Note: the PDK is modified. The flow below ran on IHP SG13G2 with a modified .lib file, in which the cells' delays, pin capacitances and power were randomly rescaled. The results are therefore not those of the original IHP SG13G2. The other PDK files (.lef, .gds, wire RC) are unchanged.

### src/rtl/karatsuba_seq_mult.sv
// Multi-cycle Karatsuba multiplier: three half-width sub-products on one shared
// (H+1)x(H+1) multiplier. Optional signed mode via the KARATSUBA_SIGNED_EN macro.
`timescale 1ns/1ps
module karatsuba_seq_mult #(
  parameter int WIDTH = 16
) (
  input  logic                 clk,
  input  logic                 rst,
  input  logic                 in_valid,
  output logic                 in_ready,
  input  logic [WIDTH-1:0]     a,
  input  logic [WIDTH-1:0]     b,
  output logic                 out_valid,
  input  logic                 out_ready,
  output logic [2*WIDTH-1:0]   p
);

  localparam int H  = WIDTH / 2;
  localparam int PW = 2 * WIDTH;
  localparam int ZW = 2 * H + 2;

  generate
    if ((WIDTH % 2) != 0 || WIDTH < 4) begin : g_widthCheck
      $error("karatsuba_seq_mult: WIDTH must be even and >= 4");
    end
  endgenerate

  typedef enum logic [2:0] {IDLE, MUL_LO, MUL_HI, MUL_MID, COMBINE, DONE} state_t;

  state_t          r_state;
  state_t          w_nextState;
  logic [WIDTH-1:0] r_a;
  logic [WIDTH-1:0] r_b;
  logic [2*H-1:0]  r_z0;
  logic [2*H-1:0]  r_z2;
  logic [ZW-1:0]   r_zm;
  logic [PW-1:0]   r_p;
  logic            r_outValid;
`ifdef KARATSUBA_SIGNED_EN
  logic            r_neg;
`endif

  logic [H:0]      w_sumA;
  logic [H:0]      w_sumB;
  logic [H:0]      w_mulA;
  logic [H:0]      w_mulB;
  logic [ZW-1:0]   w_prod;
  logic [ZW-1:0]   w_z1;
  logic [PW-1:0]   w_comb;

  always_ff @(posedge clk) begin
    if (rst) r_state <= IDLE;
    else     r_state <= w_nextState;
  end

  always_comb begin
    w_nextState = r_state;
    case (r_state)
      IDLE:    if (in_valid) w_nextState = MUL_LO;
      MUL_LO:  w_nextState = MUL_HI;
      MUL_HI:  w_nextState = MUL_MID;
      MUL_MID: w_nextState = COMBINE;
      COMBINE: w_nextState = DONE;
      DONE:    if (r_outValid && out_ready) w_nextState = IDLE;
      default: w_nextState = IDLE;
    endcase
  end

  assign w_sumA = {1'b0, r_a[WIDTH-1:H]} + {1'b0, r_a[H-1:0]};
  assign w_sumB = {1'b0, r_b[WIDTH-1:H]} + {1'b0, r_b[H-1:0]};

  // Operand select for the single shared multiplier.
  always_comb begin
    w_mulA = '0;
    w_mulB = '0;
    case (r_state)
      MUL_LO: begin
        w_mulA = {1'b0, r_a[H-1:0]};
        w_mulB = {1'b0, r_b[H-1:0]};
      end
      MUL_HI: begin
        w_mulA = {1'b0, r_a[WIDTH-1:H]};
        w_mulB = {1'b0, r_b[WIDTH-1:H]};
      end
      MUL_MID: begin
        w_mulA = w_sumA;
        w_mulB = w_sumB;
      end
      default: ;
    endcase
  end

  assign w_prod = ZW'(w_mulA) * ZW'(w_mulB);
  assign w_z1   = r_zm - ZW'(r_z2) - ZW'(r_z0);
  assign w_comb = (PW'(r_z2) << WIDTH) + (PW'(w_z1) << H) + PW'(r_z0);

  always_ff @(posedge clk) begin
    if (rst) begin
      r_a        <= '0;
      r_b        <= '0;
      r_z0       <= '0;
      r_z2       <= '0;
      r_zm       <= '0;
      r_p        <= '0;
      r_outValid <= 1'b0;
`ifdef KARATSUBA_SIGNED_EN
      r_neg      <= 1'b0;
`endif
    end else begin
      case (r_state)
        IDLE: begin
          if (in_valid) begin
`ifdef KARATSUBA_SIGNED_EN
            // Magnitudes fit unsigned; even the most negative value maps to 2^(WIDTH-1).
            r_a   <= a[WIDTH-1] ? -a : a;
            r_b   <= b[WIDTH-1] ? -b : b;
            r_neg <= a[WIDTH-1] ^ b[WIDTH-1];
`else
            r_a   <= a;
            r_b   <= b;
`endif
          end
        end
        MUL_LO:  r_z0 <= w_prod[2*H-1:0];
        MUL_HI:  r_z2 <= w_prod[2*H-1:0];
        MUL_MID: r_zm <= w_prod;
        COMBINE: begin
`ifdef KARATSUBA_SIGNED_EN
          r_p <= r_neg ? -w_comb : w_comb;
`else
          r_p <= w_comb;
`endif
          r_outValid <= 1'b1;
        end
        DONE:    if (out_ready) r_outValid <= 1'b0;
        default: ;
      endcase
    end
  end

  assign in_ready  = (r_state == IDLE);
  assign out_valid = r_outValid;
  assign p         = r_p;

endmodule
### config.mk
export PLATFORM = ihp-sg13g2
export DESIGN_NAME = karatsuba_seq_mult
export DESIGN_NICKNAME = d
export VERILOG_FILES = /design/src/rtl/karatsuba_seq_mult.sv
export SDC_FILE = /design/constraint.sdc
export NUM_CORES = 1
export LEC_CHECK = 0
export ABC_CLOCK_PERIOD_IN_PS = 9150
export BUFFER_PORTS_ARGS = -buffer_cell sg13g2_buf_2
export CORE_MARGIN = 20
export CORE_UTILIZATION = 64
export DETAILED_ROUTE_END_ITERATION = 6
export LIB_FILES = /design/modified/sg13g2_stdcell_typ_1p20V_25C.lib
export PLACE_DENSITY = 0.87
export SKIP_LAST_GASP = 1
export SLEW_MARGIN = 20
export SYNTH_ARGS = -nofsm -noshare
export SYNTH_HDL_FRONTEND = slang
export SYNTH_SLANG_ARGS = --single-unit
export TNS_END_PERCENT = 1
### constraint.sdc
create_clock -name clk -period 9.15 [get_ports clk]
set_input_delay 0.915 -clock clk [delete_from_list [all_inputs] [get_ports clk]]
set_output_delay 0.915 -clock clk [all_outputs]
set_load 0.02 [all_outputs]
### ihp-sg13g2_excerpts/config.mk
# Some lines of ihp-sg13g2/config.mk
# The design's config.mk overrides what is set with ?=.
export DONT_USE_CELLS += \
sg13g2_lgcp_1 \
sg13g2_sighold \
sg13g2_slgcp_1 \
sg13g2_dfrbp_2
export CORE_MARGIN ?= 17.5
export PLACE_DENSITY ?= 0.65
export MIN_ROUTING_LAYER    ?= Metal2
export MAX_ROUTING_LAYER    ?= Metal5
### ihp-sg13g2_excerpts/tech.lef
# Some lines of ihp-sg13g2/lef/sg13g2_tech.lef
LAYER Metal1
  TYPE ROUTING ;
  DIRECTION HORIZONTAL ;
  PITCH 0.42 ;
  WIDTH 0.16 ;
END Metal1
LAYER Metal2
  TYPE ROUTING ;
  DIRECTION VERTICAL ;
  PITCH 0.48 ;
  WIDTH 0.20 ;
END Metal2
LAYER Metal3
  TYPE ROUTING ;
  DIRECTION HORIZONTAL ;
  PITCH 0.42 ;
  WIDTH 0.20 ;
END Metal3
LAYER Metal4
  TYPE ROUTING ;
  DIRECTION VERTICAL ;
  PITCH 0.48 ;
  WIDTH 0.20 ;
END Metal4
LAYER Metal5
  TYPE ROUTING ;
  DIRECTION HORIZONTAL ;
  PITCH 0.42 ;
  WIDTH 0.20 ;
END Metal5
# Some lines of ihp-sg13g2/lef/sg13g2_stdcell.lef
SITE CoreSite
  CLASS CORE ;
  SIZE 0.48 BY 3.78 ;
END CoreSite
### ihp-sg13g2_excerpts/setRC.tcl
# Some lines of ihp-sg13g2/setRC.tcl
# Resistance in kohm and capacitance in pF, per um of wire. Final timing uses extracted values instead.
set_layer_rc -layer Metal2 -resistance 2.53519E-03 -capacitance 1.69121E-04
set_layer_rc -layer Metal3 -resistance 1.54329E-03 -capacitance 1.82832E-04
set_layer_rc -layer Metal4 -resistance 6.31424E-04 -capacitance 1.66454E-04
set_layer_rc -layer Metal5 -resistance 6.84051E-04 -capacitance 8.57431E-05
set_wire_rc -signal -resistance 2.07259E-03 -capacitance 1.73072E-04
set_wire_rc -clock -resistance 2.48603E-03 -capacitance 1.44812E-04
### ihp-sg13g2_excerpts/modified/cells.lib
/* Modified .lib (not the original IHP SG13G2 values) */
/* An excerpt, not the whole library; the values are the modified ones that the flow read. Cells:
   for some kinds of gate, the type with the most instances after synthesis of the first run. It
   also covers part of the worst setup path after synthesis of the first run. Some of that path's
   arcs have their delay table, with only the index points near the path's slews and loads. Where
   several tables fit an arc's edges, the slowest sets its delay; tables that set no delay on this
   path are left out. Further tables are examples, with their first few index points only. Other
   cells, attributes and tables are omitted. */
/* /design/modified/sg13g2_stdcell_typ_1p20V_25C.lib (modified) */
library (sg13g2_stdcell_typ_1p20V_25C) {
  delay_model : table_lookup;
  capacitive_load_unit (1,pf);
  leakage_power_unit : "1pW";
  time_unit : "1ns";
  voltage_unit : "1V";
  nom_voltage : 1.2;
  power_lut_template (POWER_7x7ds1) {
    variable_1 : input_transition_time;
    variable_2 : total_output_net_capacitance;
  }
  lu_table_template (TIMING_DELAY_7x7ds1) {
    variable_1 : input_net_transition;
    variable_2 : total_output_net_capacitance;
  }
  power_lut_template (passive_POWER_7x1ds1) {
    variable_1 : input_transition_time;
  }
  cell (sg13g2_a21oi_1) {
    area : 9.072;
    cell_leakage_power : 127.069;
    pin (Y) {
      direction : "output";
      function : "!((A1*A2)+B1)";
      max_capacitance : 0.3;
    }
    pin (A1) {
      direction : "input";
      capacitance : 0.00274267;
      rise_capacitance : 0.00271719;
      fall_capacitance : 0.00276815;
    }
    pin (A2) {
      direction : "input";
      capacitance : 0.00277504;
      rise_capacitance : 0.0028172;
      fall_capacitance : 0.00273288;
    }
    pin (B1) {
      direction : "input";
      capacitance : 0.00261924;
      rise_capacitance : 0.00268341;
      fall_capacitance : 0.00255509;
    }
  }
  cell (sg13g2_a22oi_1) {
    area : 10.8486;
    pin (Y) {
      direction : "output";
      function : "!((A1*A2)+(B1*B2))";
      max_capacitance : 0.3;
      timing () {
        related_pin : "A2";
        timing_sense : negative_unate;
        timing_type : combinational;
        when : "(A1 * B1)";
        cell_fall (TIMING_DELAY_7x7ds1) {
          index_1 ("0.0186, 0.0966");
          index_2 ("0.001, 0.0234");
          values ( \
            "0.0362867, 0.107514", \
            "0.0589283, 0.135513" \
          );
        }
      }
    }
    pin (A1) {
      direction : "input";
      capacitance : 0.00282429;
      rise_capacitance : 0.00280332;
      fall_capacitance : 0.00284525;
    }
    pin (A2) {
      direction : "input";
      capacitance : 0.00281708;
      rise_capacitance : 0.00286382;
      fall_capacitance : 0.00277034;
    }
    pin (B1) {
      direction : "input";
      capacitance : 0.00276446;
      rise_capacitance : 0.0028893;
      fall_capacitance : 0.00263964;
    }
    pin (B2) {
      direction : "input";
      capacitance : 0.002744;
      rise_capacitance : 0.0028017;
      fall_capacitance : 0.00268632;
    }
  }
  cell (sg13g2_and2_1) {
    area : 9.072;
    cell_leakage_power : 228.433;
    pin (X) {
      direction : "output";
      function : "(A*B)";
      max_capacitance : 0.3;
    }
    pin (A) {
      direction : "input";
      capacitance : 0.00249171;
      rise_capacitance : 0.00249348;
      fall_capacitance : 0.00248993;
    }
    pin (B) {
      direction : "input";
      capacitance : 0.0024854;
      rise_capacitance : 0.00253771;
      fall_capacitance : 0.00243309;
    }
  }
  cell (sg13g2_and3_1) {
    area : 12.7008;
    pin (X) {
      direction : "output";
      function : "(A*B*C)";
      max_capacitance : 0.3;
      timing () {
        related_pin : "B";
        timing_sense : positive_unate;
        timing_type : combinational;
        cell_fall (TIMING_DELAY_7x7ds1) {
          index_1 ("0.0186, 0.0966, 0.174");
          index_2 ("0.001, 0.0234, 0.039");
          values ( \
            "0.0873247, 0.163989, 0.210877", \
            "0.136322, 0.21438, 0.261309", \
            "0.168595, 0.248921, 0.295926" \
          );
        }
      }
    }
    pin (A) {
      direction : "input";
      capacitance : 0.00248501;
      rise_capacitance : 0.00247803;
      fall_capacitance : 0.00249197;
    }
    pin (B) {
      direction : "input";
      capacitance : 0.00246412;
      rise_capacitance : 0.0025054;
      fall_capacitance : 0.00242284;
    }
    pin (C) {
      direction : "input";
      capacitance : 0.00247203;
      rise_capacitance : 0.00252508;
      fall_capacitance : 0.00241898;
    }
  }
  cell (sg13g2_buf_1) {
    area : 7.2576;
    cell_leakage_power : 101.492;
    pin (X) {
      direction : "output";
      function : "A";
      max_capacitance : 0.3;
    }
    pin (A) {
      direction : "input";
      capacitance : 0.00310084;
      rise_capacitance : 0.00314104;
      fall_capacitance : 0.00306065;
    }
  }
  cell (sg13g2_buf_2) {
    area : 9.072;
    pin (X) {
      direction : "output";
      function : "A";
      max_capacitance : 0.6;
      timing () {
        related_pin : "A";
        timing_sense : positive_unate;
        timing_type : combinational;
        cell_fall (TIMING_DELAY_7x7ds1) {
          index_1 ("0.0186, 0.0966, 0.174");
          index_2 ("0.001, 0.0468, 0.078");
          values ( \
            "0.0482277, 0.0968287, 0.124588", \
            "0.0768897, 0.126518, 0.154344", \
            "0.0957338, 0.146867, 0.174814" \
          );
        }
      }
    }
    pin (A) {
      direction : "input";
      capacitance : 0.00358839;
      rise_capacitance : 0.00364831;
      fall_capacitance : 0.00352846;
    }
  }
  cell (sg13g2_dfrbpq_1) {
    area : 48.9888;
    cell_leakage_power : 581.988;
    pin (Q) {
      direction : "output";
      function : "IQ";
      max_capacitance : 0.3;
      timing () {
        related_pin : "CLK";
        timing_sense : non_unate;
        timing_type : rising_edge;
        cell_rise (TIMING_DELAY_7x7ds1) {
          index_1 ("0.0186, 0.0966");
          index_2 ("0.001, 0.0234");
          values ( \
            "0.165691, 0.234849", \
            "0.205516, 0.275284" \
          );
        }
      }
    }
    pin (CLK) {
      direction : "input";
      capacitance : 0.00335131;
      rise_capacitance : 0.00359291;
      fall_capacitance : 0.00306944;
      internal_power () {
        rise_power (passive_POWER_7x1ds1) {
          index_1 ("0.0186, 0.0966");
          values ( \
            "0.0159074, 0.0153511" \
          );
        }
      }
    }
    pin (D) {
      direction : "input";
      capacitance : 0.00171774;
      rise_capacitance : 0.00170553;
      fall_capacitance : 0.00172996;
    }
    pin (RESET_B) {
      direction : "input";
      capacitance : 0.00615486;
      rise_capacitance : 0.00616687;
      fall_capacitance : 0.00614484;
    }
    ff (IQ,IQN) {
      clear : "RESET_B'";
      clocked_on : "CLK";
      next_state : "D";
    }
  }
  cell (sg13g2_inv_1) {
    area : 5.4432;
    cell_leakage_power : 71.8236;
    pin (Y) {
      direction : "output";
      function : "!(A)";
      max_capacitance : 0.3;
      timing () {
        related_pin : "A";
        timing_sense : negative_unate;
        timing_type : combinational;
        cell_rise (TIMING_DELAY_7x7ds1) {
          index_1 ("0.0186, 0.0966");
          index_2 ("0.001, 0.0234");
          values ( \
            "0.0152179, 0.0628237", \
            "0.0294767, 0.0942605" \
          );
        }
      }
    }
    pin (A) {
      direction : "input";
      capacitance : 0.0031542;
      rise_capacitance : 0.00321112;
      fall_capacitance : 0.00309728;
    }
  }
  cell (sg13g2_mux2_1) {
    area : 18.144;
    cell_leakage_power : 381.825;
    pin (X) {
      direction : "output";
      function : "(!S*A0)+(S*A1)";
      max_capacitance : 0.3;
      timing () {
        related_pin : "S";
        timing_sense : positive_unate;
        timing_type : combinational;
        when : "(!A0 * A1)";
        cell_fall (TIMING_DELAY_7x7ds1) {
          index_1 ("0.0186, 0.0966");
          index_2 ("0.001, 0.0234");
          values ( \
            "0.13096, 0.210665", \
            "0.167851, 0.247832" \
          );
        }
      }
    }
    pin (A0) {
      direction : "input";
      capacitance : 0.00392058;
      rise_capacitance : 0.00398044;
      fall_capacitance : 0.00386069;
    }
    pin (A1) {
      direction : "input";
      capacitance : 0.0040673;
      rise_capacitance : 0.00412693;
      fall_capacitance : 0.00400767;
    }
    pin (S) {
      direction : "input";
      capacitance : 0.00712094;
      rise_capacitance : 0.00718619;
      fall_capacitance : 0.00705568;
    }
  }
  cell (sg13g2_nand2_1) {
    area : 7.2576;
    cell_leakage_power : 69.0588;
    pin (Y) {
      direction : "output";
      function : "!(A*B)";
      max_capacitance : 0.3;
      timing () {
        related_pin : "B";
        timing_sense : negative_unate;
        timing_type : combinational;
        cell_fall (TIMING_DELAY_7x7ds1) {
          index_1 ("0.0186, 0.0966, 0.174");
          index_2 ("0.001, 0.0234");
          values ( \
            "0.0252438, 0.092286", \
            "0.04298, 0.118843", \
            "0.0532593, 0.141378" \
          );
        }
      }
      internal_power () {
        related_pin : "B";
        rise_power (POWER_7x7ds1) {
          index_1 ("0.0186, 0.0966, 0.174");
          index_2 ("0.001, 0.0234, 0.039");
          values ( \
            "0.00281968, 0.00303295, 0.00299727", \
            "0.00259917, 0.00283617, 0.00284369", \
            "0.00276733, 0.00274703, 0.00280067" \
          );
        }
      }
    }
    pin (A) {
      direction : "input";
      capacitance : 0.00334768;
      rise_capacitance : 0.00339606;
      fall_capacitance : 0.0032993;
    }
    pin (B) {
      direction : "input";
      capacitance : 0.00345462;
      rise_capacitance : 0.00359139;
      fall_capacitance : 0.00331783;
    }
  }
  cell (sg13g2_nor2_1) {
    area : 7.2576;
    cell_leakage_power : 80.4358;
    pin (Y) {
      direction : "output";
      function : "!(A+B)";
      max_capacitance : 0.3;
    }
    pin (A) {
      direction : "input";
      capacitance : 0.00337515;
      rise_capacitance : 0.00334352;
      fall_capacitance : 0.00340679;
    }
    pin (B) {
      direction : "input";
      capacitance : 0.00324016;
      rise_capacitance : 0.00332197;
      fall_capacitance : 0.00315833;
    }
  }
  cell (sg13g2_nor4_2) {
    area : 21.7728;
    pin (Y) {
      direction : "output";
      function : "!(A+B+C+D)";
      max_capacitance : 0.6;
      timing () {
        related_pin : "A";
        timing_sense : negative_unate;
        timing_type : combinational;
        cell_rise (TIMING_DELAY_7x7ds1) {
          index_1 ("0.0186, 0.0966");
          index_2 ("0.001, 0.0468");
          values ( \
            "0.10898, 0.378392", \
            "0.133927, 0.403878" \
          );
        }
      }
    }
    pin (A) {
      direction : "input";
      capacitance : 0.00639236;
      rise_capacitance : 0.00631851;
      fall_capacitance : 0.00646619;
    }
    pin (B) {
      direction : "input";
      capacitance : 0.00634605;
      rise_capacitance : 0.00632679;
      fall_capacitance : 0.0063653;
    }
    pin (C) {
      direction : "input";
      capacitance : 0.00629599;
      rise_capacitance : 0.00632717;
      fall_capacitance : 0.00626481;
    }
    pin (D) {
      direction : "input";
      capacitance : 0.00614271;
      rise_capacitance : 0.00634773;
      fall_capacitance : 0.00593768;
    }
  }
  cell (sg13g2_o21ai_1) {
    area : 9.072;
    cell_leakage_power : 173.497;
    pin (Y) {
      direction : "output";
      function : "!((A1+A2)*B1)";
      max_capacitance : 0.3;
      timing () {
        related_pin : "A1";
        timing_sense : negative_unate;
        timing_type : combinational;
        cell_fall (TIMING_DELAY_7x7ds1) {
          index_1 ("0.0186, 0.0966, 0.174");
          index_2 ("0.001, 0.0234");
          values ( \
            "0.0528307, 0.161178", \
            "0.0834619, 0.201273", \
            "0.10247, 0.23518" \
          );
        }
      }
    }
    pin (A1) {
      direction : "input";
      capacitance : 0.0034727;
      rise_capacitance : 0.00356811;
      fall_capacitance : 0.00337729;
    }
    pin (A2) {
      direction : "input";
      capacitance : 0.00344082;
      rise_capacitance : 0.00363337;
      fall_capacitance : 0.00324827;
    }
    pin (B1) {
      direction : "input";
      capacitance : 0.00330592;
      rise_capacitance : 0.00339861;
      fall_capacitance : 0.00321323;
    }
  }
  cell (sg13g2_or2_1) {
    area : 9.072;
    cell_leakage_power : 205.662;
    pin (X) {
      direction : "output";
      function : "(A+B)";
      max_capacitance : 0.3;
      timing () {
        related_pin : "A";
        timing_sense : positive_unate;
        timing_type : combinational;
        cell_fall (TIMING_DELAY_7x7ds1) {
          index_1 ("0.0966, 0.174, 0.3294");
          index_2 ("0.001, 0.0234");
          values ( \
            "0.163598, 0.251328", \
            "0.191077, 0.281062", \
            "0.230929, 0.325493" \
          );
        }
      }
    }
    pin (A) {
      direction : "input";
      capacitance : 0.00244406;
      rise_capacitance : 0.00243471;
      fall_capacitance : 0.00245341;
    }
    pin (B) {
      direction : "input";
      capacitance : 0.00227415;
      rise_capacitance : 0.00232547;
      fall_capacitance : 0.00222282;
    }
  }
  cell (sg13g2_tiehi) {
    area : 7.2576;
    cell_leakage_power : 85.3572;
    pin (L_HI) {
      direction : "output";
      function : "1";
    }
  }
  cell (sg13g2_xnor2_1) {
    area : 14.5152;
    cell_leakage_power : 344.738;
    pin (Y) {
      direction : "output";
      function : "!(A^B)";
      max_capacitance : 0.3;
      timing () {
        related_pin : "B";
        timing_sense : non_unate;
        timing_type : combinational;
        cell_rise (TIMING_DELAY_7x7ds1) {
          index_1 ("0.0186, 0.0966, 0.174");
          index_2 ("0.001, 0.0234");
          values ( \
            "0.0527968, 0.201835", \
            "0.0844918, 0.24217", \
            "0.10437, 0.280557" \
          );
        }
      }
      internal_power () {
        related_pin : "B";
        rise_power (POWER_7x7ds1) {
          index_1 ("0.0186, 0.0966");
          index_2 ("0.001, 0.0234, 0.039");
          values ( \
            "0.00867058, 0.00863454, 0.00843783", \
            "0.00830304, 0.00847488, 0.00843312" \
          );
        }
      }
    }
    pin (A) {
      direction : "input";
      capacitance : 0.00742076;
      rise_capacitance : 0.00746457;
      fall_capacitance : 0.00737695;
    }
    pin (B) {
      direction : "input";
      capacitance : 0.00671657;
      rise_capacitance : 0.00674469;
      fall_capacitance : 0.00668845;
    }
  }
}
# results with the modified .lib
### Use of the excerpt's cells after synthesis of the first run

Instances and area
* nand2_1: number 287, area of all instances 2082.9 um^2
* nor2_1: number 235, area of all instances 1705.5 um^2
* a21oi_1: number 201, area of all instances 1823.5 um^2
* buf_1: number 194, area of all instances 1408.0 um^2
* xnor2_1: number 165, area of all instances 2395.0 um^2
* o21ai_1: number 147, area of all instances 1333.6 um^2
* dfrbpq_1: number 118, area of all instances 5780.7 um^2
* and2_1: number 64, area of all instances 580.6 um^2
* inv_1: number 58, area of all instances 315.7 um^2
* or2_1: number 39, area of all instances 353.8 um^2
* a22oi_1: number 37, area of all instances 401.4 um^2
* buf_2: number 37, area of all instances 335.7 um^2
* and3_1: number 16, area of all instances 203.2 um^2
* mux2_1: number 12, area of all instances 217.7 um^2
* nor4_2: number 5, area of all instances 108.9 um^2
* tiehi: number 1, area of all instances 7.3 um^2
* types not in the excerpt (19): number 425, area of all instances 4933.4 um^2
* total: number 2041, area of all instances 23986.8 um^2

### Cell delays on the worst setup path before layout of the first run

OpenSTA, ideal clock, no wires.

* path type: reg2reg
* launch clock arrival: 0.0000 ns

Arc by arc
* dfrbpq_1: arc CLK -> Q, edge in and out rise -> rise, input transition 0.0000 ns, fanout 1, output load 0.0036 pF, arc delay 0.1644 ns
* buf_2: arc A -> X, edge in and out rise -> rise, input transition 0.0290 ns, fanout 6, output load 0.0211 pF, arc delay 0.0726 ns
* xnor2_1: arc B -> Y, edge in and out rise -> rise, input transition 0.0430 ns, fanout 2, output load 0.0136 pF, arc delay 0.1482 ns
* xor2_1: arc B -> X, edge in and out rise -> fall, input transition 0.1614 ns, fanout 5, output load 0.0134 pF, arc delay 0.1703 ns
* or2_1: arc A -> X, edge in and out fall -> fall, input transition 0.1312 ns, fanout 1, output load 0.0027 pF, arc delay 0.1826 ns
* a221oi_1: arc B2 -> Y, edge in and out fall -> rise, input transition 0.0386 ns, fanout 1, output load 0.0036 pF, arc delay 0.1038 ns
* buf_2: arc A -> X, edge in and out rise -> rise, input transition 0.0870 ns, fanout 6, output load 0.0199 pF, arc delay 0.0933 ns
* o21ai_1: arc A1 -> Y, edge in and out rise -> fall, input transition 0.0424 ns, fanout 3, output load 0.0079 pF, arc delay 0.0965 ns
* or4_1: arc C -> X, edge in and out fall -> fall, input transition 0.0769 ns, fanout 1, output load 0.0035 pF, arc delay 0.2616 ns
* buf_2: arc A -> X, edge in and out fall -> fall, input transition 0.0590 ns, fanout 4, output load 0.0126 pF, arc delay 0.0755 ns
* and3_1: arc B -> X, edge in and out fall -> fall, input transition 0.0266 ns, fanout 1, output load 0.0031 pF, arc delay 0.0994 ns
* buf_1: arc A -> X, edge in and out fall -> fall, input transition 0.0307 ns, fanout 3, output load 0.0090 pF, arc delay 0.0614 ns
* [... 2 more ...]
* buf_1: arc A -> X, edge in and out fall -> fall, input transition 0.0568 ns, fanout 3, output load 0.0080 pF, arc delay 0.0681 ns
* a221oi_1: arc B2 -> Y, edge in and out fall -> rise, input transition 0.0282 ns, fanout 1, output load 0.0036 pF, arc delay 0.1007 ns
* nand4_1: arc D -> Y, edge in and out rise -> fall, input transition 0.0864 ns, fanout 1, output load 0.0067 pF, arc delay 0.1088 ns
* xor2_1: arc B -> X, edge in and out fall -> fall, input transition 0.0808 ns, fanout 5, output load 0.0193 pF, arc delay 0.1754 ns
* nand3_1: arc C -> Y, edge in and out fall -> rise, input transition 0.1788 ns, fanout 2, output load 0.0061 pF, arc delay 0.0736 ns
* and4_1: arc D -> X, edge in and out rise -> rise, input transition 0.0536 ns, fanout 1, output load 0.0036 pF, arc delay 0.2155 ns
* buf_2: arc A -> X, edge in and out rise -> rise, input transition 0.0553 ns, fanout 4, output load 0.0157 pF, arc delay 0.0762 ns
* a22oi_1: arc A2 -> Y, edge in and out rise -> fall, input transition 0.0354 ns, fanout 3, output load 0.0132 pF, arc delay 0.0806 ns
* nor4_2: arc A -> Y, edge in and out fall -> rise, input transition 0.0801 ns, fanout 3, output load 0.0128 pF, arc delay 0.1980 ns
* nand2_1: arc B -> Y, edge in and out rise -> fall, input transition 0.1707 ns, fanout 2, output load 0.0137 pF, arc delay 0.1026 ns
* mux2_1: arc S -> X, edge in and out fall -> fall, input transition 0.0748 ns, fanout 1, output load 0.0032 pF, arc delay 0.1656 ns
* o21ai_1: arc A2 -> Y, edge in and out fall -> rise, input transition 0.0450 ns, fanout 1, output load 0.0017 pF, arc delay 0.0838 ns

* arrival: 3.3809 ns
* data required time: 9.0115 ns
* setup slack: 5.6305 ns

# results with the modified .lib
==> results of run 1 <==
==> cells in the final DEF, fill, tap and decap left out, types with 3 or more instances in the layout <==
master,instances
inv_1,58
a221oi_1,42
or4_1,4
buf_2,79
nand3_1,53
nand4_1,26
dfrbpq_1,118
tiehi,118
or2_1,39
a21o_1,45
a21oi_1,201
nor2_2,3
nor3_1,52
xnor2_1,165
or3_1,12
nor4_1,8
a22oi_1,37
nor3_2,9
nand2b_1,50
buf_8,33
nor4_2,5
xor2_1,46
mux2_1,12
buf_16,16
nand2_2,3
and3_1,16
nor2b_1,35
buf_1,95
and2_1,64
nand2_1,287
nor2_1,235
and4_1,9
nand3b_1,13
o21ai_1,147
==> cells by family (layout without fill, tap and decap cells) <==
| group | count (synthesis) | in the layout |
|---|---|---|
| and+or+nand+nor | 923 | 923 |
| AOI/OAI and AO/OA | 473 | 473 |
| buffers and inverters | 303 | 281 |
| xor gates and xnor gates | 211 | 211 |
| DFF | 118 | 118 |
| muxes | 12 | 12 |
| other | 1 | 118 |
==> sequential cells by signal, indices dropped and copies added (netlist names) <==
name and count:
p 32, r_zm 18, r_a 16, r_b 16, r_z0 16, r_z2 16, r_state 3, out_valid 1
==> critical path: stages, from the launching register on <==
cell      delay [ps]
dfrbpq_1         240
buf_1            150
buf_1            150
a21o_1           110
a21oi_1           50
o21ai_1          500
and4_1           390
or3_1            230
mux2_1           240
nor4_2           140
xnor2_1          180
xnor2_1          160
xnor2_1          300
xor2_1           260
o21ai_1           90
o21ai_1          150
a22oi_1           80
o21ai_1          180
and2_1           220
a221oi_1          90
xnor2_1          180
nand2_1           80
a21oi_1           70
==> synth_stat cells (all sizes together) <==
library cell,number,area [um2]
a21o,45,572
a21oi,202,1840
a221oi,42,610
a22oi,37,401
and2,64,581
and3,16,203
and4,9,131
buf,245,2000
dfrbpq,118,5780
inv,58,316
mux2,12,218
nand2,290,2120
nand2b,50,454
nand3,53,481
nand3b,13,165
nand4,26,283
nor2,238,1740
nor2b,35,318
nor3,61,619
nor4,13,196
o21ai,147,1330
or2,39,354
or3,12,152
or4,4,58.1
tiehi,1,7.26
xnor2,165,2400
xor2,46,668
==> power groups by stage <==
stage                     logic (mW)  clock network (mW)  registers, mW
after global placement         0.408                   0           1.07
final                          0.431                1.16           1.07
after detailed placement       0.420                   0           1.07
after floorplan                0.382                   0           1.06
after CTS                      0.424                1.17           1.07
after global routing           0.468                1.19           1.07
==> worst max path at each step <==
stage | startpoint | to | slack, ps | cells past startpoint
after global routing | r_state[1]$_SDFFE_PP0P_ | r_z2[13]$_SDFFE_PP0P_ | 4490 | 22
after CTS | r_state[1]$_SDFFE_PP0P_ | r_z2[13]$_SDFFE_PP0P_ | 4830 | 22
after floorplan | r_z2[3]$_SDFFE_PP0P_ | p[31]$_SDFFE_PP0P_ | 5630 | 25
after detailed placement | r_state[1]$_SDFFE_PP0P_ | r_z2[13]$_SDFFE_PP0P_ | 4840 | 22
after global placement | r_state[1]$_SDFFE_PP0P_ | r_z2[13]$_SDFFE_PP0P_ | 5120 | 22
final | r_state[1]$_SDFFE_PP0P_ | r_z2[13]$_SDFFE_PP0P_ | 4790 | 22
==> layer usage <==
| metal | vias to the layer above | track usage | part of all wire |
|---|---|---|---|
| Metal3 | 692 | 0.164 | 0.39 |
| Metal1 | 6915 | - | - |
| Metal4 | 25 | 0.0163 | 0.10 |
| Metal2 | 6134 | 0.313 | 0.51 |
| Metal5 | - | 0.000507 | 0.0031 |
==> metrics by stage <==
step / hold slack [ps] / total power [mW] / utilization / instance area (um2)
after floorplan: 281 / 1.44 / - / 24800
after global placement: 275 / 1.48 / 0.661 / 24200
after detailed placement: 280 / 1.49 / 0.661 / 24200
after CTS: 285 / 2.66 / 0.704 / 25700
after global routing: 297 / 2.73 / 0.704 / 25700
final: 282 / 2.66 / 0.704 / 25700
==> final cells by class <==
type                            instances  share of cell area
Sequential cell                       118               0.225
Inverter                               58              0.0123
Timing Repair Buffer                  164              0.0511
Multi-Input combinational cell       1619               0.617
Clock buffer                           59              0.0619
Tie cell                              118              0.0333
==> flow_summary.yaml, run 1 <==
place:
  finalWeightedCongestion: 0.536
  placed_cells: 2077
  dp_slack_ps: 4840
  portBuffers: 69
  detailedPlacementHpwl_um: 39100
finish:
  number_of_non_filler_instances_in_the_completed_layout: 2136
  synthesis_to_layout_area_growth_pct: 7.33
  nets: 2164
  fillerInstances: 1829
  combined_area_of_the_multi_input_logic_cells_um2: 15900
  insertedDiodeCount: 0
  layout.area.seq_um2: 5780
  drive_gt1_frac: 0.0698
sta:
  worst_pin_slew_ps: 623
  setup_violations: 0
  rsz0062_at_grt: "false"
  fin_ws_ps: 4790
  fin_worst_skew_ps: 11.3
  slew_headroom: 0.751
  final_hold_violation_count: 0
  finalCritPeriodShare: 0.477
  timing.final.max_slew_violations: 0
  fmax_mhz: 229
  timing.setup.tns_ps: 0
  max_fanout_violation_count: 1
  timing.final.crit_period_ps: 4360
floorplan:
  nWellTaps: 0
  core-area_um2: 36600
  die-height_um: 234
  dieArea_um2: 54600
  initial_utilization: 0.656
  die-width_um: 234
  boundaryPins: 70
  row_count: 50
clocking:
  postCtsResizedCells: 0
  hold_buffers: 0
  worst_skew_pair.late_latency_ps: 330
  cts.clk_slew.worst_paths_ps: 20
  cts_root_buffer: "buf_8"
  postCtsSetupRepairBufs: 0
  cts-buffers-inserted: 49
  clk_path_buf_depth: 3
  clock_sinks: 118
  tritoncts_clock_tree: "done"
  cts.htree.levels: 5
run_status:
  violations_in_the_final_reports: "max-fanout violations"
  outcome: "finished with violations"
setup_path:
  worst_setup_path_end_kind: "flop"
  rr_startpoint: "r_state[1]$_SDFFE_PP0P_"
  worst_ep_required_time_ps: 9340
  timing.setup.critical_path_class: "flop to flop"
  ff2ff_path_depth: 22
  critical_path_arrival_ps: 4550
  highest_net_fanout_along_the_worst_path: 8
  startpoint_type: "flop"
  timing.reg2reg.setup_slack_ps: 4790
  worst_r2r_endpoint: "r_z2[13]$_SDFFE_PP0P_"
synth:
  synthSimpleGateAreaFrac: 0.327
  ys_warn_count: 1
  synthesis.instances: 2041
  combined_area_of_all_synthesized_cells_um2: 24000
  yosys.area_share.xor_xnor: 0.128
  synth-compound-area-share: 0.198
  ys_seq_elements: 118
  synth_comb_area_leader: "simple AND/OR/NAND/NOR gates"
  synth.yosys.seq_area_share: 0.241
  muxShareOfSynthArea: 0.00908
  yosys.cell_types.count: 35
  synth.avg_cell_area_um2: 11.8
flow_run:
  total_of_max_cap_violations: 0
pwr:
  p_clk_frac: 0.436
  comb_power_share: 0.162
  switching_share: 0.200
  internal_power_consumption_mw: 2.13
  p_leak_nw: 1090
  power.share.sequential: 0.402
  power.ir.vdd_worst_mv: 2.87
  powerDensity_nw_per_um2: 103
  switching_power_of_the_nets_mw: 0.532
routing:
  detailroute.via_count: 13766
  detailroute.wirelength.metal4_um: 4960
  metal3_length_um: 19100
  initialDrtViolationCount: 1072
  drc: 0
  drtAntennaViolNets: 0
  routedWlPerCell_um: 23.2
  wl_metal2_um: 25200
  detail_route.vias_per_cell: 6.44
  drt_pre_antenna_iters: 5
  routed_wl_um: 49500
worst_hold_path:
  worstHoldPathType: "flop to flop"
  worstHoldStart: "p[22]$_SDFFE_PP0P_"
  holdPathStages: 2
  worst_hold_end: "p[22]$_SDFFE_PP0P_"
global_routing:
  grt_max_degree: 17
  antenna_found_initial: 0
  via_count_of_the_first_global_routing_pass: 12860
  grtUsageTotal: 0.119
  global_route_wire_length_before_repair_um: 79500
  grt_remaining_overflow: 0
(Power assumes the default switching activity.)
==> run 2: changes to the inputs <==
- ABC_CLOCK_PERIOD_IN_PS: 9150 -> 4000
- CORE_UTILIZATION: 64 -> 58
- PLACE_DENSITY: 0.87 -> 0.83
- clock period: 9.15 -> 4 ns (I/O delays scaled with it)
# results with the modified .lib
==> flow_summary.yaml, run 2 (synthesis gave the netlist of run 1 again) <==
finish:
  drive_gt1_frac: 0.0793
  nets: 2247
  number_of_non_filler_instances_in_the_completed_layout: 2219
  mostFrequentLayoutCell: "nand2_1"
  largest_register_ffs: 32
  fillerInstances: 2127
  insertedDiodeCount: 0
  post-route-util: 0.650
  synthesis_to_layout_area_growth_pct: 10.1
  layout.cells.most_common_list: "286 x nand2_1, 234 x nor2_1, 201 x a21oi_1, 165 x xnor2_1, 161 x buf_1"
routing:
  wl_metal2_um: 26200
  detailroute.wirelength.metal4_um: 4800
  drt_pre_antenna_iters: 5
  initialDrtViolationCount: 1075
  detail_route.vias_per_cell: 6.43
  routed_wl_um: 50600
  drtAntennaViolNets: 0
  metal3_length_um: 19400
  drc: 0
  detailroute.via_count: 14275
  routedWlPerCell_um: 22.8
setup_path:
  crit_path_frequent_cell: "o21ai_1"
  ff2ff_path_depth: 23
  timing.critical_path.slowest_cell_delay_ps: 280
  worst_ep_required_time_ps: 4200
  startpoint_type: "flop"
  setup.worst_path.end: "r_zm[15]$_SDFFE_PP0P_"
  cp-startpoint: "r_a[2]$_SDFFE_PP0P_"
  timing.setup.critical_path_class: "flop to flop"
  rr_startpoint: "r_a[2]$_SDFFE_PP0P_"
  timing.reg2reg.setup_slack_ps: 150
  worst_r2r_endpoint: "r_zm[15]$_SDFFE_PP0P_"
  critical_path_arrival_ps: 4050
  path_cells: "or2_2 -> and2_1 -> a221oi_1 -> buf_2 -> and3_1 -> buf_1 -> nor4_2 -> or3_1 -> buf_1 -> nor2_1 -> o21ai_1 -> xnor2_1 -> xnor2_1 -> xor2_1 -> o21ai_1 -> o21ai_1 -> a22oi_1 -> o21ai_1 -> a21oi_1 -> nor3_1 -> o21ai_1 -> a21o_1 -> mux2_1"
  highest_net_fanout_along_the_worst_path: 8
  worst_setup_path_end_kind: "flop"
  timing.critical_path.slowest_stage_cell: "xnor2_1"
place:
  finalWeightedCongestion: 0.503
  placed_cells: 2109
  portBuffers: 69
  detailedPlacementHpwl_um: 39500
  dp_slack_ps: 28.6
sta:
  final_hold_violation_count: 0
  fin_worst_skew_ps: 18.7
  max_fanout_violation_count: 1
  rsz0062_at_grt: "true"
  slew_headroom: 0.826
  worst_hold_slack_ps: 208
  setup_violations: 0
  finalCritPeriodShare: 0.962
  fin_ws_ps: 153
  timing.final.crit_period_ps: 3850
  worst_pin_slew_ps: 437
  timing.final.max_slew_violations: 0
  fmax_mhz: 260
pwr:
  powerDensity_nw_per_um2: 233
  power.ir.vdd_worst_mv: 6.12
  p_leak_nw: 1410
clocking:
  clk_path_buf_depth: 3
  cts-buffers-inserted: 49
  cts_root_buffer: "buf_8"
  hold_buffers: 0
  tritoncts_clock_tree: "done"
  clock_sinks: 118
  cts.clk_slew.worst_paths_ps: 20
  cts.htree.levels: 5
  worst_skew_pair.late_latency_ps: 330
global_routing:
  grtUsageTotal: 0.110
  grt_remaining_overflow: 0
  via_count_of_the_first_global_routing_pass: 12718
  global_route_wire_length_before_repair_um: 79200
  grt_max_degree: 17
  antenna_found_initial: 0
flow_run:
  total_of_max_cap_violations: 0
floorplan:
  die-width_um: 243
  boundaryPins: 70
  dieArea_um2: 59200
  row_count: 53
  core-area_um2: 40700
  nWellTaps: 0
  initial_utilization: 0.590
  die-height_um: 243
run_status:
  outcome: "finished with violations"
  violations_in_the_final_reports: "max-fanout violations"
worst_hold_path:
  worstHoldPathType: "primary input to flop"
==> run 2: cell count changes in the layout (fill, tap and decap cells not counted), moves of 2 or more <==
cell / before / now
buf_2: 79 / 96
and2_2: 0 / 2
nor3_2: 9 / 11
buf_1: 95 / 161
nor3_1: 52 / 50
and2_1: 64 / 62
==> run 2: per-stage QoR <==
| step | TNS, ps | area [um2] | power (mW) |
|---|---|---|---|
| 2_1_floorplan | 0 | 24800 | 3.30 |
| 3_3_place_gp | 0 | 24400 | 3.40 |
| 3_5_place_dp | 0 | 24400 | 3.43 |
| 4_1_cts | 0 | 26000 | 6.11 |
| 5_1_grt | -182 | 26400 | 6.35 |
| 6_report | 0 | 26400 | 6.17 |
==> run 2: timing repair <==
action                     4_1_cts  5_1_grt
cloned                           0        0
pin swaps                        0       40
gates resized for setup          0       11
setup buffers                    1       50
setup endpoints to repair        1       25
==> run 2: cell type report <==
| cell class | count | area, um2 | area share |
|---|---|---|---|
| multi-input cells | 1619 | 15900 | 0.603 |
| flip-flops and latches | 118 | 5780 | 0.219 |
| repair buffers | 247 | 1950 | 0.0738 |
| clock buffers | 59 | 1590 | 0.0604 |
| tie cells | 118 | 856 | 0.0324 |
| inverters | 58 | 316 | 0.0119 |
==> run 2: worst max-delay path: cells and delay by family, from the launching register on <==
family / cells / cell delay [ps]
AND/OR/NAND/NOR: 7 / 1170
AO/OA/AOI/OAI: 9 / 1170
XOR/XNOR: 3 / 740
flip-flops: 1 / 260
buffers and inverters: 3 / 240
multiplexers: 1 / 150
==> run 2: how the worst min path moves through the flow <==
| stage | from | to | depth (start not counted) |
|---|---|---|---|
| finish | rst | r_z0[13]$_SDFFE_PP0P_ | 2 |
| global route | rst | r_z0[13]$_SDFFE_PP0P_ | 2 |
| CTS | rst | r_z2[13]$_SDFFE_PP0P_ | 2 |
| detailed placement | p[19]$_SDFFE_PP0P_ | p[19]$_SDFFE_PP0P_ | 2 |
| global placement | p[22]$_SDFFE_PP0P_ | p[22]$_SDFFE_PP0P_ | 2 |
| floorplan | r_z0[6]$_SDFFE_PP0P_ | p[6]$_SDFFE_PP0P_ | 2 |
==> run 2: metal layers <==
metal	global-route usage	part of all wire
Metal5	0	0.0026
Metal4	0.00819	0.095
Metal3	0.151	0.38
Metal2	0.300	0.52
==> run 2: power by group <==
group	internal [mW]	switching [mW]
combinational	0.469	0.589
clock	2.05	0.618
sequential	2.40	0.0441
==> run 3: changes to the inputs <==
- ABC_AREA: unset -> 1
- CORE_UTILIZATION: 58 -> 57
# results with the modified .lib
==> flow_summary.yaml, run 3 <==
run_status:
  outcome: "finished with violations"
  violations_in_the_final_reports: "max-fanout violations"
setup_path:
  rr_startpoint: "r_state[0]$_SDFFE_PP0P_"
  timing.setup.critical_path_class: "flop to flop"
  startpoint_type: "flop"
  setup.worst_path.end: "r_zm[15]$_SDFFE_PP0P_"
  timing.reg2reg.setup_slack_ps: 1000
  crit_path_frequent_cell: "inv_1"
  timing.critical_path.buf_inv: 12
  timing.critical_path.slowest_stage_cell: "dfrbpq_1"
  worst-path-stages: 42
  worst_setup_path_end_kind: "flop"
  critical-path-top-delay-family: "simple AND/OR/NAND/NOR gates"
  cp-startpoint: "r_state[0]$_SDFFE_PP0P_"
  timing.critical_path.slowest_cell_delay_ps: 230
  worst_ep_required_time_ps: 4180
  critical_path_arrival_ps: 3180
  ff2ff_path_depth: 42
  worst_r2r_endpoint: "r_zm[15]$_SDFFE_PP0P_"
  highest_net_fanout_along_the_worst_path: 8
pwr:
  p_leak_nw: 1010
  p_clk_frac: 0.389
  internal_power_consumption_mw: 5.28
  power.share.sequential: 0.386
  switching_power_of_the_nets_mw: 1.50
  switching_share: 0.221
  power.ir.vdd_worst_mv: 9.33
  comb_power_share: 0.224
  powerDensity_nw_per_um2: 309
  totalPowerFinal_mw: 6.78
clocking:
  cts.clk_slew.worst_paths_ps: 20
  clk_path_buf_depth: 3
  clock_sinks: 118
  cts_root_buffer: "buf_8"
  postCtsSetupRepairBufs: 0
  hold_buffers: 0
  cts-buffers-inserted: 49
  cts.htree.levels: 5
  postCtsResizedCells: 0
  tritoncts_clock_tree: "done"
  worst_skew_pair.late_latency_ps: 330
finish:
  fillerInstances: 1685
  largest_register_ffs: 32
  layout.cells.most_common_list: "439 x nand2_1, 248 x inv_1, 192 x a21oi_1, 131 x o21ai_1, 130 x nand3_1"
  fin_area_um2: 22000
  insertedDiodeCount: 0
  nets: 1974
  drive_gt1_frac: 0.105
  mostFrequentLayoutCell: "nand2_1"
  post-route-util: 0.680
  synthesis_to_layout_area_growth_pct: 16.0
  combined_area_of_the_multi_input_logic_cells_um2: 11200
  layout.area.seq_um2: 5780
routing:
  routed_wl_um: 35800
  drc: 0
  initialDrtViolationCount: 531
  drtAntennaViolNets: 0
  routedWlPerCell_um: 18.4
  detail_route.vias_per_cell: 5.48
  detailroute.via_count: 10672
  drt_pre_antenna_iters: 5
sta:
  setup_violations: 0
  max_fanout_violation_count: 1
  timing.setup.tns_ps: 0
  final_hold_violation_count: 0
  fmax_mhz: 333
  slew_headroom: 0.905
  finalCritPeriodShare: 0.750
  timing.final.crit_period_ps: 3000
  timing.final.max_slew_violations: 0
  rsz0062_at_grt: "false"
  fin_worst_skew_ps: 23.7
  worst_pin_slew_ps: 239
place:
  finalWeightedCongestion: 0.508
  detailedPlacementHpwl_um: 28100
  dpl_cell_area_um2: 20400
  portBuffers: 69
global_routing:
  grt_remaining_overflow: 0
  via_count_of_the_first_global_routing_pass: 10330
  grt_max_degree: 17
  global_route_wire_length_before_repair_um: 59100
  grtUsageTotal: 0.0989
  antenna_found_initial: 0
synth:
  netlist_top_cells_count: "439 x nand2_1, 248 x inv_1, 192 x a21oi_1"
  combined_area_of_all_synthesized_cells_um2: 18900
  synth.yosys.seq_area_share: 0.305
  post_synth_main_area_contributors: "dfrbpq_1 31%, nand2_1 17%, a21oi_1 9.2%, inv_1 7.1%, o21ai_1 6.3%"
  ys_warn_count: 1
  yosys.cell_types.count: 29
  ys_seq_elements: 118
  synth.avg_cell_area_um2: 11.2
  synth_top_area_frac: 0.305
  post-synth-top-area-cell: "dfrbpq_1"
  synthesis.instances: 1690
  post-synth-top-count-cell: "nand2_1"
  synthFlopType: "dfrbpq_1"
floorplan:
  nWellTaps: 0
  die-width_um: 222
  dieArea_um2: 49400
  row_count: 47
  initial_utilization: 0.586
  boundaryPins: 70
  die-height_um: 222
  core-area_um2: 32300
flow_run:
  total_of_max_cap_violations: 0
worst_hold_path:
  worstHoldPathType: "primary input to flop"
  worstHoldStart: "rst"
## run 3: cell types whose count changed in the layout (fill, tap and decap cells not counted), sizes merged, moves of 61 or more
cell and change:
nand3 +77, inv +204, buf -109, nor2 -175
nor3 -61, nand2 +192, xnor2 -120
## run 3: cell type report
| class | count | share of cell area |
|---|---|---|
| timing repair buffer | 138 | 0.0513 |
| inverter | 262 | 0.0664 |
| tie | 118 | 0.0390 |
| sequential | 118 | 0.263 |
| clock buffer | 59 | 0.0726 |
| multi-input combinational | 1251 | 0.508 |
## run 3: logic make-up after synthesis
family | share of synthesized area
and+or+nand+nor | 0.358
AOI/OAI and AO/OA | 0.167
buffers and inverters | 0.106
DFF | 0.305
xor gates and xnor gates | 0.0636
other | 0.000383
## run 3: per-layer routing
layer / track usage / vias to the layer above / routed length, um
Metal5: 0 / - / 0
Metal4: 0.00593 / 0 / 2030
Metal3: 0.144 / 278 / 14200
Metal2: 0.259 / 4585 / 19600
Metal1: - / 5809 / -
## run 3: power by group through the flow
stage               Clock (mW)  Combinational, mW  Sequential [mW]
floorplan                    0               1.29             2.61
CTS                       2.66               1.51             2.62
global route              2.72               1.68             2.63
finish                    2.64               1.52             2.62
global placement             0               1.44             2.63
detailed placement           0               1.48             2.64
## run 3: metrics by stage
step	hold slack, ps	worst slack [ps]	instances
after CTS	193	975	1946
after global routing	185	653	1946
final	227	999	1946
after global placement	271	1120	1887
after floorplan	279	1570	1807
after detailed placement	275	1030	1887
## run 3: worst min-delay path by stage
| stage | cells past startpoint | slack [ps] | to |
|---|---|---|---|
| 2_1_floorplan | 2 | 280 | r_b[0]$_SDFFE_PP0P_ |
| 3_3_place_gp | 2 | 270 | p[7]$_SDFFE_PP0P_ |
| 3_5_place_dp | 2 | 270 | p[3]$_SDFFE_PP0P_ |
| 4_1_cts | 2 | 190 | out_valid$_SDFFE_PP0P_ |
| 5_1_grt | 2 | 190 | out_valid$_SDFFE_PP0P_ |
| 6_report | 2 | 230 | out_valid$_SDFFE_PP0P_ |
